The PDK used here is IHP SG13G2 with a modified .lib file: the timing, capacitance and power values were changed, while the .lef, .gds and wire RC files are unchanged. All results below are for the modified .lib, and differ from what the original PDK gives.

--- config.mk ---
export PLATFORM = ihp-sg13g2
export DESIGN_NAME = ctrl_sequencer
export DESIGN_NICKNAME = d
export VERILOG_FILES = /design/src/rtl/ctrl_sequencer.sv
export SDC_FILE = /design/constraint.sdc
export NUM_CORES = 1
export LEC_CHECK = 0
export ABC_AREA = 1
export BUFFER_PORTS_ARGS = -buffer_cell sg13g2_buf_2
export CAP_MARGIN = 5
export CELL_PAD_IN_SITES_DETAIL_PLACEMENT = 1
export CELL_PAD_IN_SITES_GLOBAL_PLACEMENT = 1
export CORE_MARGIN = 22
export CORE_UTILIZATION = 24
export DETAILED_ROUTE_END_ITERATION = 6
export LIB_FILES = /design/modified/sg13g2_stdcell_typ_1p20V_25C.lib
export PLACE_DENSITY_LB_ADDON = 0.15
export SLEW_MARGIN = 20
export SYNTH_ARGS = -nofsm -noshare
export SYNTH_HDL_FRONTEND = slang
export SYNTH_SLANG_ARGS = --single-unit
export TNS_END_PERCENT = 20
--- constraint.sdc ---
create_clock -name clock -period 1 [get_ports clock]
set_input_delay 0.05 -clock clock [delete_from_list [all_inputs] [get_ports clock]]
set_output_delay 0.05 -clock clock [all_outputs]
set_load 0.005 [all_outputs]
--- src/rtl/ctrl_sequencer.sv ---
// Hardwired control sequencer: fetch (T0-T3), decode (T4), execute (T5-T7).
// Define MULDIV_EN to add the MUL (15) and DIV (16) execute sequences.
module ctrl_sequencer (
  input  logic        clock,
  input  logic        clear,
  input  logic        run,
  input  logic [31:0] IR,
  input  logic        mem_ready,
  output logic [15:0] Rin,
  output logic [15:0] Rout,
  output logic        PCin,
  output logic        PCout,
  output logic        MARin,
  output logic        MDRin,
  output logic        MDRout,
  output logic        IRin,
  output logic        Yin,
  output logic        Zlowin,
  output logic        Zhighin,
  output logic        Zlowout,
  output logic        Zhighout,
  output logic        HIin,
  output logic        LOin,
  output logic        IncPC,
  output logic        Read,
  output logic [3:0]  ALUop,
  output logic        ALU_MUL,
  output logic        ALU_DIV,
  output logic        halted,
  output logic [3:0]  state
);

  typedef enum logic [3:0] {
    S_IDLE = 4'd0,
    S_T0   = 4'd1,
    S_T1   = 4'd2,
    S_T2   = 4'd3,
    S_T3   = 4'd4,
    S_T4   = 4'd5,
    S_T5   = 4'd6,
    S_T6   = 4'd7,
    S_T7   = 4'd8,
    S_HALT = 4'd9
  } state_t;

  localparam logic [4:0] OP_NOP = 5'd26;

  state_t     cur;
  logic [4:0] opcode;
  logic [3:0] ra, rb, rc;
  logic       is_alu;
  logic       is_md;
  logic       is_mul;
  logic       unused_ir;

  assign opcode    = IR[31:27];
  assign ra        = IR[26:23];
  assign rb        = IR[22:19];
  assign rc        = IR[18:15];
  assign unused_ir = ^IR[14:0];
  assign is_alu    = (opcode <= 5'd8);
  assign is_mul    = (opcode == 5'd15);
`ifdef MULDIV_EN
  assign is_md     = is_mul || (opcode == 5'd16);
`else
  assign is_md     = 1'b0;
`endif

  assign state  = cur;
  assign halted = (cur == S_HALT);

  always_ff @(posedge clock) begin
    if (clear) begin
      cur <= S_IDLE;
    end else begin
      case (cur)
        S_IDLE: cur <= run ? S_T0 : S_IDLE;
        S_T0:   cur <= S_T1;
        S_T1:   cur <= S_T2;
        S_T2:   cur <= mem_ready ? S_T3 : S_T2;
        S_T3:   cur <= S_T4;
        S_T4: begin
          if (is_alu || is_md)
            cur <= S_T5;
          else if (opcode == OP_NOP)
            cur <= run ? S_T0 : S_IDLE;
          else
            cur <= S_HALT;
        end
        S_T5:   cur <= S_T6;
        S_T6: begin
          if (is_md)
            cur <= S_T7;
          else
            cur <= run ? S_T0 : S_IDLE;
        end
        S_T7:   cur <= run ? S_T0 : S_IDLE;
        S_HALT: cur <= S_HALT;
        default: cur <= S_IDLE;
      endcase
    end
  end

  // Moore decode: strobes depend on state and the latched IR only
  always_comb begin
    Rin      = 16'h0000;
    Rout     = 16'h0000;
    PCin     = 1'b0;
    PCout    = 1'b0;
    MARin    = 1'b0;
    MDRin    = 1'b0;
    MDRout   = 1'b0;
    IRin     = 1'b0;
    Yin      = 1'b0;
    Zlowin   = 1'b0;
    Zhighin  = 1'b0;
    Zlowout  = 1'b0;
    Zhighout = 1'b0;
    HIin     = 1'b0;
    LOin     = 1'b0;
    IncPC    = 1'b0;
    Read     = 1'b0;
    ALUop    = 4'h0;
    ALU_MUL  = 1'b0;
    ALU_DIV  = 1'b0;
    case (cur)
      S_T0: begin
        PCout  = 1'b1;
        MARin  = 1'b1;
        IncPC  = 1'b1;
        Zlowin = 1'b1;
      end
      S_T1: begin
        Zlowout = 1'b1;
        PCin    = 1'b1;
      end
      S_T2: begin
        Read  = 1'b1;
        MDRin = 1'b1;
      end
      S_T3: begin
        MDRout = 1'b1;
        IRin   = 1'b1;
      end
      S_T4: begin
        if (is_alu) begin
          Rout = 16'h0001 << rb;
          Yin  = 1'b1;
        end
`ifdef MULDIV_EN
        else if (is_md) begin
          Rout = 16'h0001 << ra;
          Yin  = 1'b1;
        end
`endif
      end
      S_T5: begin
        if (is_alu) begin
          Rout   = 16'h0001 << rc;
          Zlowin = 1'b1;
          ALUop  = opcode[3:0];
        end
`ifdef MULDIV_EN
        else if (is_md) begin
          Rout    = 16'h0001 << rb;
          ALU_MUL = is_mul;
          ALU_DIV = !is_mul;
          Zlowin  = 1'b1;
          Zhighin = 1'b1;
        end
`endif
      end
      S_T6: begin
        if (is_alu) begin
          Zlowout = 1'b1;
          Rin     = 16'h0001 << ra;
        end
`ifdef MULDIV_EN
        else if (is_md) begin
          Zlowout = 1'b1;
          LOin    = 1'b1;
        end
`endif
      end
      S_T7: begin
`ifdef MULDIV_EN
        Zhighout = 1'b1;
        HIin     = 1'b1;
`endif
      end
      default: ;
    endcase
  end

endmodule

--- ihp-sg13g2_excerpts/config.mk ---
# Some lines of ihp-sg13g2/config.mk
# The design's config.mk overrides what is set with ?=.
export DONT_USE_CELLS += \
sg13g2_lgcp_1 \
sg13g2_sighold \
sg13g2_slgcp_1 \
sg13g2_dfrbp_2
export IO_PLACER_V ?= Metal2
export IO_PLACER_H ?= Metal3
export CORE_MARGIN ?= 17.5
export PLACE_DENSITY ?= 0.65
export MIN_ROUTING_LAYER    ?= Metal2
export MAX_ROUTING_LAYER    ?= Metal5
--- ihp-sg13g2_excerpts/tech.lef ---
# Some lines of ihp-sg13g2/lef/sg13g2_tech.lef
LAYER Metal1
  TYPE ROUTING ;
  DIRECTION HORIZONTAL ;
  PITCH 0.42 ;
  WIDTH 0.16 ;
END Metal1
LAYER Metal2
  TYPE ROUTING ;
  DIRECTION VERTICAL ;
  PITCH 0.48 ;
  WIDTH 0.20 ;
END Metal2
LAYER Metal3
  TYPE ROUTING ;
  DIRECTION HORIZONTAL ;
  PITCH 0.42 ;
  WIDTH 0.20 ;
END Metal3
LAYER Metal4
  TYPE ROUTING ;
  DIRECTION VERTICAL ;
  PITCH 0.48 ;
  WIDTH 0.20 ;
END Metal4
LAYER Metal5
  TYPE ROUTING ;
  DIRECTION HORIZONTAL ;
  PITCH 0.42 ;
  WIDTH 0.20 ;
END Metal5
# Some lines of ihp-sg13g2/lef/sg13g2_stdcell.lef
SITE CoreSite
  CLASS CORE ;
  SIZE 0.48 BY 3.78 ;
END CoreSite
--- ihp-sg13g2_excerpts/setRC.tcl ---
# Some lines of ihp-sg13g2/setRC.tcl
# kohm/um and pF/um, for estimates until the routed wires are extracted.
set_layer_rc -layer Metal2 -resistance 2.53519E-03 -capacitance 1.69121E-04
set_layer_rc -layer Metal3 -resistance 1.54329E-03 -capacitance 1.82832E-04
set_layer_rc -layer Metal4 -resistance 6.31424E-04 -capacitance 1.66454E-04
set_layer_rc -layer Metal5 -resistance 6.84051E-04 -capacitance 8.57431E-05
set_wire_rc -signal -resistance 2.07259E-03 -capacitance 1.73072E-04
set_wire_rc -clock -resistance 2.48603E-03 -capacitance 1.44812E-04
--- ihp-sg13g2_excerpts/modified/cells.lib ---
/* modified .lib (not the original values) */
/* An excerpt, not the whole library; the values are the modified ones that the flow read. It holds,
   for a selection of cell families, the type with the most instances after synthesis (run 1). Some
   cells of the worst setup path after synthesis (run 1) are included. Some of that path's arcs have
   their delay table, with only the index points near the path's slews and loads. Further tables are
   examples, with their first few index points only. Other cells, attributes and tables are omitted.
   */
/* /design/modified/sg13g2_stdcell_typ_1p20V_25C.lib (modified) */
library (sg13g2_stdcell_typ_1p20V_25C) {
  delay_model : table_lookup;
  capacitive_load_unit (1,pf);
  leakage_power_unit : "1pW";
  time_unit : "1ns";
  voltage_unit : "1V";
  nom_voltage : 1.2;
  power_lut_template (POWER_7x7ds1) {
    variable_1 : input_transition_time;
    variable_2 : total_output_net_capacitance;
  }
  lu_table_template (TIMING_DELAY_7x7ds1) {
    variable_1 : input_net_transition;
    variable_2 : total_output_net_capacitance;
  }
  power_lut_template (passive_POWER_7x1ds1) {
    variable_1 : input_transition_time;
  }
  cell (sg13g2_a21oi_1) {
    area : 9.072;
    cell_leakage_power : 113.332;
    pin (Y) {
      direction : "output";
      function : "!((A1*A2)+B1)";
      max_capacitance : 0.3;
      timing () {
        related_pin : "A1";
        timing_sense : negative_unate;
        timing_type : combinational;
        cell_rise (TIMING_DELAY_7x7ds1) {
          index_1 ("0.0186, 0.0966");
          index_2 ("0.001, 0.0234");
          values ( \
            "0.0647361, 0.24661", \
            "0.100254, 0.291404" \
          );
        }
      }
    }
    pin (A1) {
      direction : "input";
      capacitance : 0.00349615;
    }
    pin (A2) {
      direction : "input";
      capacitance : 0.00353741;
    }
    pin (B1) {
      direction : "input";
      capacitance : 0.00333882;
    }
  }
  cell (sg13g2_and2_1) {
    area : 9.072;
    cell_leakage_power : 110.088;
    pin (X) {
      direction : "output";
      function : "(A*B)";
      max_capacitance : 0.3;
      timing () {
        related_pin : "A";
        timing_sense : positive_unate;
        timing_type : combinational;
        cell_rise (TIMING_DELAY_7x7ds1) {
          index_1 ("0.0186, 0.0966");
          index_2 ("0.001, 0.0234");
          values ( \
            "0.0941424, 0.191816", \
            "0.139852, 0.238908" \
          );
        }
      }
    }
    pin (A) {
      direction : "input";
      capacitance : 0.00289852;
    }
    pin (B) {
      direction : "input";
      capacitance : 0.00289118;
    }
  }
  cell (sg13g2_buf_1) {
    area : 7.2576;
    cell_leakage_power : 79.4282;
    pin (X) {
      direction : "output";
      function : "A";
      max_capacitance : 0.3;
      timing () {
        related_pin : "A";
        timing_sense : positive_unate;
        timing_type : combinational;
        cell_rise (TIMING_DELAY_7x7ds1) {
          index_1 ("0.0186, 0.0966, 0.174");
          index_2 ("0.001, 0.0234");
          values ( \
            "0.0641142, 0.148756", \
            "0.107037, 0.192504", \
            "0.133887, 0.220305" \
          );
        }
      }
    }
    pin (A) {
      direction : "input";
      capacitance : 0.00196915;
    }
  }
  cell (sg13g2_dfrbpq_1) {
    area : 48.9888;
    cell_leakage_power : 576.883;
    pin (Q) {
      direction : "output";
      function : "IQ";
      max_capacitance : 0.3;
      timing () {
        related_pin : "CLK";
        timing_sense : non_unate;
        timing_type : rising_edge;
        cell_fall (TIMING_DELAY_7x7ds1) {
          index_1 ("0.0186, 0.0966");
          index_2 ("0.0234, 0.039");
          values ( \
            "0.188206, 0.219358", \
            "0.222168, 0.253443" \
          );
        }
      }
    }
    pin (CLK) {
      direction : "input";
      capacitance : 0.00321283;
      internal_power () {
        rise_power (passive_POWER_7x1ds1) {
          index_1 ("0.0186, 0.0966, 0.174");
          values ( \
            "0.0157969, 0.0152445, 0.0152823" \
          );
        }
      }
    }
    pin (D) {
      direction : "input";
      capacitance : 0.00164676;
    }
    pin (RESET_B) {
      direction : "input";
      capacitance : 0.00590053;
    }
    ff (IQ,IQN) {
      clear : "RESET_B'";
      clocked_on : "CLK";
      next_state : "D";
    }
  }
  cell (sg13g2_inv_1) {
    area : 5.4432;
    cell_leakage_power : 62.3732;
    pin (Y) {
      direction : "output";
      function : "!(A)";
      max_capacitance : 0.3;
      timing () {
        related_pin : "A";
        timing_sense : negative_unate;
        timing_type : combinational;
        cell_rise (TIMING_DELAY_7x7ds1) {
          index_1 ("0.0186, 0.0966");
          index_2 ("0.001, 0.0234, 0.039");
          values ( \
            "0.0222099, 0.0916887, 0.138388", \
            "0.0430201, 0.137569, 0.186129" \
          );
        }
      }
    }
    pin (A) {
      direction : "input";
      capacitance : 0.00355564;
    }
  }
  cell (sg13g2_nand2b_2) {
    area : 14.5152;
    pin (Y) {
      direction : "output";
      function : "!(!A_N*B)";
      max_capacitance : 0.6;
      timing () {
        related_pin : "B";
        timing_sense : negative_unate;
        timing_type : combinational;
        cell_fall (TIMING_DELAY_7x7ds1) {
          index_1 ("0.0186, 0.0966");
          index_2 ("0.001, 0.0468");
          values ( \
            "0.0294213, 0.138133", \
            "0.0519468, 0.182302" \
          );
        }
      }
    }
    pin (A_N) {
      direction : "input";
      capacitance : 0.00219968;
    }
    pin (B) {
      direction : "input";
      capacitance : 0.00561566;
    }
  }
  cell (sg13g2_nand3_1) {
    area : 9.072;
    cell_leakage_power : 96.7751;
    pin (Y) {
      direction : "output";
      function : "!(A*B*C)";
      max_capacitance : 0.3;
      internal_power () {
        related_pin : "C";
        rise_power (POWER_7x7ds1) {
          index_1 ("0.0186, 0.0966, 0.174");
          index_2 ("0.001, 0.0234");
          values ( \
            "0.00318987, 0.00320603", \
            "0.00290191, 0.00306132", \
            "0.00298313, 0.00298482" \
          );
        }
      }
    }
    pin (A) {
      direction : "input";
      capacitance : 0.00287977;
    }
    pin (B) {
      direction : "input";
      capacitance : 0.00300949;
    }
    pin (C) {
      direction : "input";
      capacitance : 0.00297917;
    }
  }
  cell (sg13g2_nor2_1) {
    area : 7.2576;
    pin (Y) {
      direction : "output";
      function : "!(A+B)";
      max_capacitance : 0.3;
      timing () {
        related_pin : "B";
        timing_sense : negative_unate;
        timing_type : combinational;
        cell_rise (TIMING_DELAY_7x7ds1) {
          index_1 ("0.0966, 0.174");
          index_2 ("0.001, 0.0234, 0.039");
          values ( \
            "0.0752306, 0.262113, 0.378461", \
            "0.0911697, 0.305019, 0.423028" \
          );
        }
      }
    }
    pin (A) {
      direction : "input";
      capacitance : 0.00249336;
    }
    pin (B) {
      direction : "input";
      capacitance : 0.00239363;
    }
  }
  cell (sg13g2_nor3_1) {
    area : 9.072;
    cell_leakage_power : 54.1979;
    pin (Y) {
      direction : "output";
      function : "!(A+B+C)";
      max_capacitance : 0.3;
    }
    pin (A) {
      direction : "input";
      capacitance : 0.002469;
    }
    pin (B) {
      direction : "input";
      capacitance : 0.00247825;
    }
    pin (C) {
      direction : "input";
      capacitance : 0.00237698;
    }
  }
  cell (sg13g2_o21ai_1) {
    area : 9.072;
    cell_leakage_power : 70.9184;
    pin (Y) {
      direction : "output";
      function : "!((A1+A2)*B1)";
      max_capacitance : 0.3;
      timing () {
        related_pin : "A1";
        timing_sense : negative_unate;
        timing_type : combinational;
        cell_rise (TIMING_DELAY_7x7ds1) {
          index_1 ("0.0966, 0.174");
          index_2 ("0.001, 0.0234, 0.039");
          values ( \
            "0.101069, 0.271394, 0.385492", \
            "0.120717, 0.300791, 0.415307" \
          );
        }
      }
      internal_power () {
        related_pin : "B1";
        rise_power (POWER_7x7ds1) {
          index_1 ("0.0186, 0.0966");
          index_2 ("0.001, 0.0234");
          values ( \
            "0.00203685, 0.00265452", \
            "0.00185239, 0.00237064" \
          );
        }
      }
    }
    pin (A1) {
      direction : "input";
      capacitance : 0.00323669;
    }
    pin (A2) {
      direction : "input";
      capacitance : 0.00320698;
    }
    pin (B1) {
      direction : "input";
      capacitance : 0.00308124;
    }
  }
  cell (sg13g2_or2_2) {
    area : 10.8864;
    cell_leakage_power : 189.974;
    pin (X) {
      direction : "output";
      function : "(A+B)";
      max_capacitance : 0.6;
      timing () {
        related_pin : "A";
        timing_sense : positive_unate;
        timing_type : combinational;
        cell_rise (TIMING_DELAY_7x7ds1) {
          index_1 ("0.0186, 0.0966, 0.174");
          index_2 ("0.001, 0.0468, 0.078");
          values ( \
            "0.0592539, 0.122986, 0.161838", \
            "0.0962286, 0.160645, 0.199482", \
            "0.121487, 0.18781, 0.226583" \
          );
        }
      }
    }
    pin (A) {
      direction : "input";
      capacitance : 0.00201399;
    }
    pin (B) {
      direction : "input";
      capacitance : 0.00187258;
    }
  }
  cell (sg13g2_tiehi) {
    area : 7.2576;
    cell_leakage_power : 42.3883;
    pin (L_HI) {
      direction : "output";
      function : "1";
    }
  }
}
(results with the modified .lib)
Use of the excerpt's cells after synthesis (run 1)
{"cell_type": "nand3_1", "n": 31, "area_um2": 281.2}
{"cell_type": "o21ai_1", "n": 21, "area_um2": 190.5}
{"cell_type": "inv_1", "n": 19, "area_um2": 103.4}
{"cell_type": "nor3_1", "n": 16, "area_um2": 145.2}
{"cell_type": "nor2_1", "n": 14, "area_um2": 101.6}
{"cell_type": "buf_1", "n": 11, "area_um2": 79.8}
{"cell_type": "dfrbpq_1", "n": 4, "area_um2": 196.0}
{"cell_type": "nand2b_2", "n": 2, "area_um2": 29.0}
{"cell_type": "or2_2", "n": 1, "area_um2": 10.9}
{"cell_type": "a21oi_1", "n": 1, "area_um2": 9.1}
{"cell_type": "and2_1", "n": 1, "area_um2": 9.1}
{"cell_type": "tiehi", "n": 1, "area_um2": 7.3}
{"cell_type": "other types (10)", "n": 34, "area_um2": 304.8}
{"cell_type": "all cells", "n": 156, "area_um2": 1467.8}

Cell delays on the worst setup path before layout (run 1)
No wires, ideal clock.
{"block": "synth_launch", "kind": "register -> output", "launch_clock_arrival_ns": 0.0000}
{"cell_type": "dfrbpq_1", "arc": "CLK to Q", "edges": "rise to fall", "in_slew_ns": 0.0000, "fanout": 4, "output_load_pF": 0.0246, "cell_delay_ns": 0.1826, "t_out_ns": 0.1826}
{"cell_type": "inv_4", "arc": "A to Y", "edges": "fall to rise", "in_slew_ns": 0.0741, "fanout": 5, "output_load_pF": 0.0147, "cell_delay_ns": 0.0431, "t_out_ns": 0.2257}
{"cell_type": "nand3_1", "arc": "B to Y", "edges": "rise to fall", "in_slew_ns": 0.0349, "fanout": 3, "output_load_pF": 0.0077, "cell_delay_ns": 0.1065, "t_out_ns": 0.3322}
{"cell_type": "nor2_1", "arc": "B to Y", "edges": "fall to rise", "in_slew_ns": 0.0966, "fanout": 1, "output_load_pF": 0.0060, "cell_delay_ns": 0.1166, "t_out_ns": 0.4487}
{"cell_type": "nand2_2", "arc": "B to Y", "edges": "rise to fall", "in_slew_ns": 0.1040, "fanout": 5, "output_load_pF": 0.0133, "cell_delay_ns": 0.0958, "t_out_ns": 0.5445}
{"cell_type": "inv_1", "arc": "A to Y", "edges": "fall to rise", "in_slew_ns": 0.0634, "fanout": 2, "output_load_pF": 0.0114, "cell_delay_ns": 0.0731, "t_out_ns": 0.6176}
{"cell_type": "nand2b_2", "arc": "B to Y", "edges": "rise to fall", "in_slew_ns": 0.0661, "fanout": 8, "output_load_pF": 0.0251, "cell_delay_ns": 0.1072, "t_out_ns": 0.7248}
{"cell_type": "o21ai_1", "arc": "A1 to Y", "edges": "fall to rise", "in_slew_ns": 0.0978, "fanout": 1, "output_load_pF": 0.0050, "cell_delay_ns": 0.1318, "t_out_ns": 0.8566}
{"block": "synth_path_end", "arrival_time_ns": 0.8566, "required_time_ns": 0.9500, "setup_slack_ns": 0.0934}

(results with the modified .lib)
==> results.cfg, run 1 <==
[outcome]
status = finished, violations left
violations = setup timing

[yosys]
syn_area_sq_um = 1470
ys_ff_latch = 4
ys.warnings.count = 1
synth_area_leaders = nand3_1 19%, dfrbpq_1 13%, o21ai_1 13%, nor3_1 9.9%, inv_1 7.0%
yosysTopAreaCell = nand3_1
syn_inst = 156
synth_cell_types = 22
ys_seq_area_share_pct = 13.3
syn_area_per_cell_sq_um = 9.41
yosys.area.top_type_share_pct = 19.2

[grt]
globalRouteOverflowTotal = 0
grt_first_pass_wirelength_mm = 8.95
grt_max_degree = 9
grt_usage_pct = 5.47
antenna_found_initial = 0
grt_pass1_vias = 1392

[routing]
postRouteWirelength_mm = 6.23
via_per_inst = 4.84
drtIter0Drc = 43
post-route-drc-count = 0
final_antenna_net_count = 0
vias = 1277
drtPass1Iterations = 4
routedWlPerCell_um = 23.6

[timing]
setup_viol = 52
drv_fanout = 0
rsz0062_at_grt = true
min_period_ns = 1.26
hold_viol = 0
slew_violations = 0
setup-tns-final_ns = -8.51
skew_ns = 0.00154
worst-slew-pin-transition_ns = 0.206
fin_ws_ns = -0.262
relSlewSlack_pct = 91.8
fin_crit_sh_pct = 126
fmax_mhz = 792

[power_and_ir_drop]
power.leakage_nw = 141
clockPowerShare_pct = 21.6
p_sw_share_pct = 23.8
peakVddDrop_mv = 9.61
pwr-share-comb_pct = 37.3
internal_power_uw = 659
power.total_uw = 865
pwr-share-seq_pct = 41.1
powerDensity_nw_per_um2 = 336
switchingPower_uw = 206

[worst_setup_path]
arrival_ns = 1.21
critPathKind = flop to output port
cp_slowest_cell = nor2_2
worstPathMaxFanout = 8
end_kind = output port
required_ns = 0.95
critPathLaunchType = flop
max_stage_delay_ns = 0.20
crit_family = simple AND/OR/NAND/NOR gates
cp.buffers_inverters = 2
crit_chain = inv_4, nand2_2, nor2_2, nand2_2, nor2_2, nand3_1, o21ai_1, buf_2

[clocking]
cts_tree = done
cts_sinks = 4
numCtsBuffers = 3
cts_max_level = 1
cts_root_buffer = buf_4
clkLatencyLatePin_ns = 0.20
clockBufferDepth = 2
clk_pin_slew_worst_paths_ns = 0.04
hold_buffers = 0

[finish]
n_fill_cell = 500
drive_gt1_share_pct = 47.7
nets = 302
area_growth_syn_to_layout_pct = 75.2
num_antenna_cells = 0
largest_reg_flops = 4

[floorplan]
core_area_sq_um = 5880
rows = 20
die_w_um = 122
die_h_um = 122
ios = 94
start_util_pct = 25.0
n_tap_cell = 0
dieArea_sq_um = 14900

[place]
portBuffers = 72
gp_congestion = 0.563
dpl.hpwl_mm = 5.33

[run]
cap_violations = 0

[hold_path]
min_path_type = primary input to flop
[placed cells by master, fill, tap and decap left out, types with 3 or more instances in the layout]
cell / count
buf_2: 79
nand3_1: 31
buf_1: 28
o21ai_1: 21
inv_1: 15
nor3_2: 13
nor2_1: 11
nand2_1: 9
nand2_2: 8
nor2_2: 7
tielo: 6
nor2b_1: 5
inv_2: 4
dfrbpq_2: 4
tiehi: 4
inv_4: 3
nor3_1: 3
buf_4: 3
[synth_stat cells]
cell type and number:
inv_1 19, nor3_1 16, buf_1 11, nor2_1 14, nand2b_1 2, inv_2 2
nand4_1 1, tielo 1, tiehi 1, nand2b_2 2, o21ai_1 21, dfrbpq_1 4
inv_4 1, or2_2 1, nor2b_2 1, and2_1 1, a21oi_1 1, nand2_2 5
nand3_1 31, nor2b_1 5, nand2_1 12, nor2_2 4
[cell families (layout without fill, tap and decap cells)]
logic type      after synthesis  in the layout  synth area share [%]
compound gates               22             22                  13.6
buf+inv                      33            133                  14.2
flops                         4              4                  13.3
other cells                   2             10                 0.989
simple gates                 95             95                  57.8
[power groups by stage]
stage          registers [mW]  clock network [mW]  logic, mW
2_1_floorplan           0.352                   0      0.130
3_3_place_gp            0.350                   0      0.278
3_5_place_dp            0.350                   0      0.279
4_1_cts                 0.354               0.189      0.306
5_1_grt                 0.357               0.196      0.358
6_report                0.355               0.186      0.323
[what timing repair did]
item | 4_1_cts | 5_1_grt
resized for setup | 27 | 11
pin swaps | 17 | 9
setup buffers | 11 | 0
endpoints found under the setup margin | 52 | 52
[cell type report]
class / count / area, sq um / area share [%]
Clock buffer: 3 / 43.5 / 1.69
Inverter: 22 / 143 / 5.58
Multi-Input combinational cell: 117 / 1160 / 45.3
Sequential cell: 4 / 203 / 7.90
Tie cell: 10 / 72.6 / 2.82
Timing Repair Buffer: 108 / 943 / 36.7
[metrics by stage]
stage / instances / area, sq um / setup WS (ns) / hold slack [ns] / util, %
after floorplan: 164 / 1530 / 0.0934 / 0.137 / -
after global placement: 250 / 2280 / -0.0982 / 0.334 / 38.8
after global routing: 264 / 2570 / -0.347 / 0.170 / 43.7
final: 264 / 2570 / -0.262 / 0.126 / 43.7
after CTS: 264 / 2510 / -0.259 / 0.130 / 42.7
after detailed placement: 250 / 2280 / -0.109 / 0.341 / 38.8
[worst paths after layout]
check	from	to	slack, ns	cells after the start
max	state[1]$_SDFF_PP0_	Rout[11]	-0.26	8
min	clear	state[2]$_SDFF_PP0_	0.13	4
max reg2reg	state[1]$_SDFF_PP0_	state[3]$_SDFF_PP0_	-0.19	8
min reg2reg	state[1]$_SDFF_PP0_	state[2]$_SDFF_PP0_	0.65	6
[layer usage]
layer	wire length, um	GRT usage (%)	part of all wire, %
Metal2	3580	14.3	57
Metal3	2610	8.36	42
Metal4	35	0	0.56
Metal5	0	0	0
[worst reg2reg max path, stage by stage, from the launching register on]
cell and delay [ns]:
dfrbpq_2 0.18, inv_4 0.04, nand2_2 0.06, nor2_2 0.09, buf_1 0.10, buf_1 0.09, nand3_1 0.13, o21ai_1 0.19
and2_1 0.18
Note: power is estimated with default switching activity, not from simulation.
==> inputs of run 2 (changes only) <==
CORE_UTILIZATION = 26   (was 24)
clock period = 1.53 ns   (was 1 ns; I/O delays follow)
(results with the modified .lib)
==> run 2 against run 1 <==
The run now ends clean; critical path depth is the same; final cell count shrank 12%; critical endpoint is now Rin[1]; worst setup slack gained 0.37 ns; final area shrank 14%; via count shrank 4.0%; non-clock buffer count shrank 31; core utilization shrank 2.8 points; sequential power shrank 35%; critical path type unchanged; first-iteration DRC count grew 51%; clock power shrank 35%; largest power group unchanged; wire length shrank 4.9%.
==> results.cfg, run 2 (synthesis gave the netlist of run 1 again) <==
[floorplan]
start_util_pct = 27.3
rows = 19
core_area_sq_um = 5380
die_h_um = 119
dieArea_sq_um = 14200
ios = 94
die_w_um = 119
n_tap_cell = 0

[place]
pre_cts_ws_ns = 0.276
dp_cells = 226
placed_area_sq_um = 2110
portBuffers = 72
gp_congestion = 0.574
dpl.hpwl_mm = 5.22

[timing]
worst_hold_slack_ns = 0.143
hold_viol = 0
slew_violations = 0
setup_viol = 0
setup-tns-final_ns = 0
min_period_ns = 1.42
fin_crit_sh_pct = 92.8
relSlewSlack_pct = 85.5
fin_ws_ns = 0.110
worst-slew-pin-transition_ns = 0.365
skew_ns = 0.00179
drv_fanout = 0
fmax_mhz = 704

[power_and_ir_drop]
powerDensity_nw_per_um2 = 236
power.leakage_nw = 134
power.total_uw = 519
peakVddDrop_mv = 1.64

[finish]
nets = 271
n_fill_cell = 470
num_antenna_cells = 0
largest_reg_flops = 4
final_util_pct = 40.9
seq_area_sq_um = 201
area_growth_syn_to_layout_pct = 49.8
final_cell_mix = 72 x buf_2, 31 x nand3_1, 21 x o21ai_1
final_cells = 233
multi_input_area_sq_um = 1060
post-route-cell-area_sq_um = 2200
final_common_cell = buf_2
drive_gt1_share_pct = 41.6

[worst_setup_path]
arrival_ns = 1.34
end_kind = output port
critPathKind = flop to output port
r2r_slack_ns = 0.40
required_ns = 1.45
worstPathMaxFanout = 8
critPathLaunchType = flop

[clocking]
cts_max_level = 1
clk_pin_slew_worst_paths_ns = 0.04
clkLatencyLatePin_ns = 0.20
cts_root_buffer = buf_4
clockBufferDepth = 2
cts_tree = done
cts_sinks = 4
hold_buffers = 0
numCtsBuffers = 3

[routing]
postRouteWirelength_mm = 5.92
post-route-drc-count = 0
drtIter0Drc = 65
metal3_length_mm = 2.72
vias = 1226
routedWlPerCell_um = 25.4
final_antenna_net_count = 0
drtPass1Iterations = 4
wl_metal4_um = 25
via_per_inst = 5.26
wirelength_metal2_mm = 3.18

[grt]
grt_pass1_vias = 1316
globalRouteOverflowTotal = 0
grt_max_degree = 9
grt_first_pass_wirelength_mm = 8.65
antenna_found_initial = 0
grt_usage_pct = 5.54

[outcome]
status = finished clean

[run]
cap_violations = 0

[hold_path]
min_path_type = primary input to flop
run 2: cell types whose count changed in the layout (fill, tap and decap cells not counted), moves of 2 or more:
cell     previous run  this run
buf_1              28         5
inv_2               4         2
inv_1              15        19
nand2_1             9        11
nor3_2             13         1
nor3_1              3        15
nor2_1             11        13
nand2_2             8         6
inv_4               3         1
buf_2              79        72
nor2_2              7         5
run 2: final cells by class:
type                       count  area share (%)
inverter                      22            5.86
tie                           10            3.30
sequential                     4            9.16
multi-input combinational    117            48.3
clock buffer                   3            1.98
timing repair buffer          77            31.4
run 2: routing by layer:
metal	vias up	global-route usage, %	part of all wire (%)
Metal3	11	9.11	46
Metal1	657	-	-
Metal4	0	0	0.42
Metal5	-	0	0
Metal2	558	13.6	54
run 2: power by group:
group | internal (mW) | switching, mW
clock network | 0.0930 | 0.0280
registers | 0.223 | 0.00915
logic | 0.0807 | 0.0850
total | 0.397 | 0.122
run 2: repair_timing:
action | CTS | global route
setup endpoints to repair | 0 | 31
setup buffers | 0 | 4
gates resized for setup | 0 | 6
run 2: final timing paths:
check                       from             endpoint  cells past startpoint
max          state[3]$_SDFF_PP0_               Rin[1]                      8
min                        clear  state[1]$_SDFF_PP0_                      4
max reg2reg  state[3]$_SDFF_PP0_  state[0]$_SDFF_PP0_                      8
min reg2reg  state[3]$_SDFF_PP0_  state[1]$_SDFF_PP0_                      3
run 2: worst max-delay path: stages (launching register included):
cell and delay [ns]:
dfrbpq_2 0.19, inv_4 0.04, nand2_1 0.10, nor3_2 0.14
nand2_1 0.13, inv_1 0.09, nand2b_2 0.12, nor3_1 0.16
buf_2 0.16
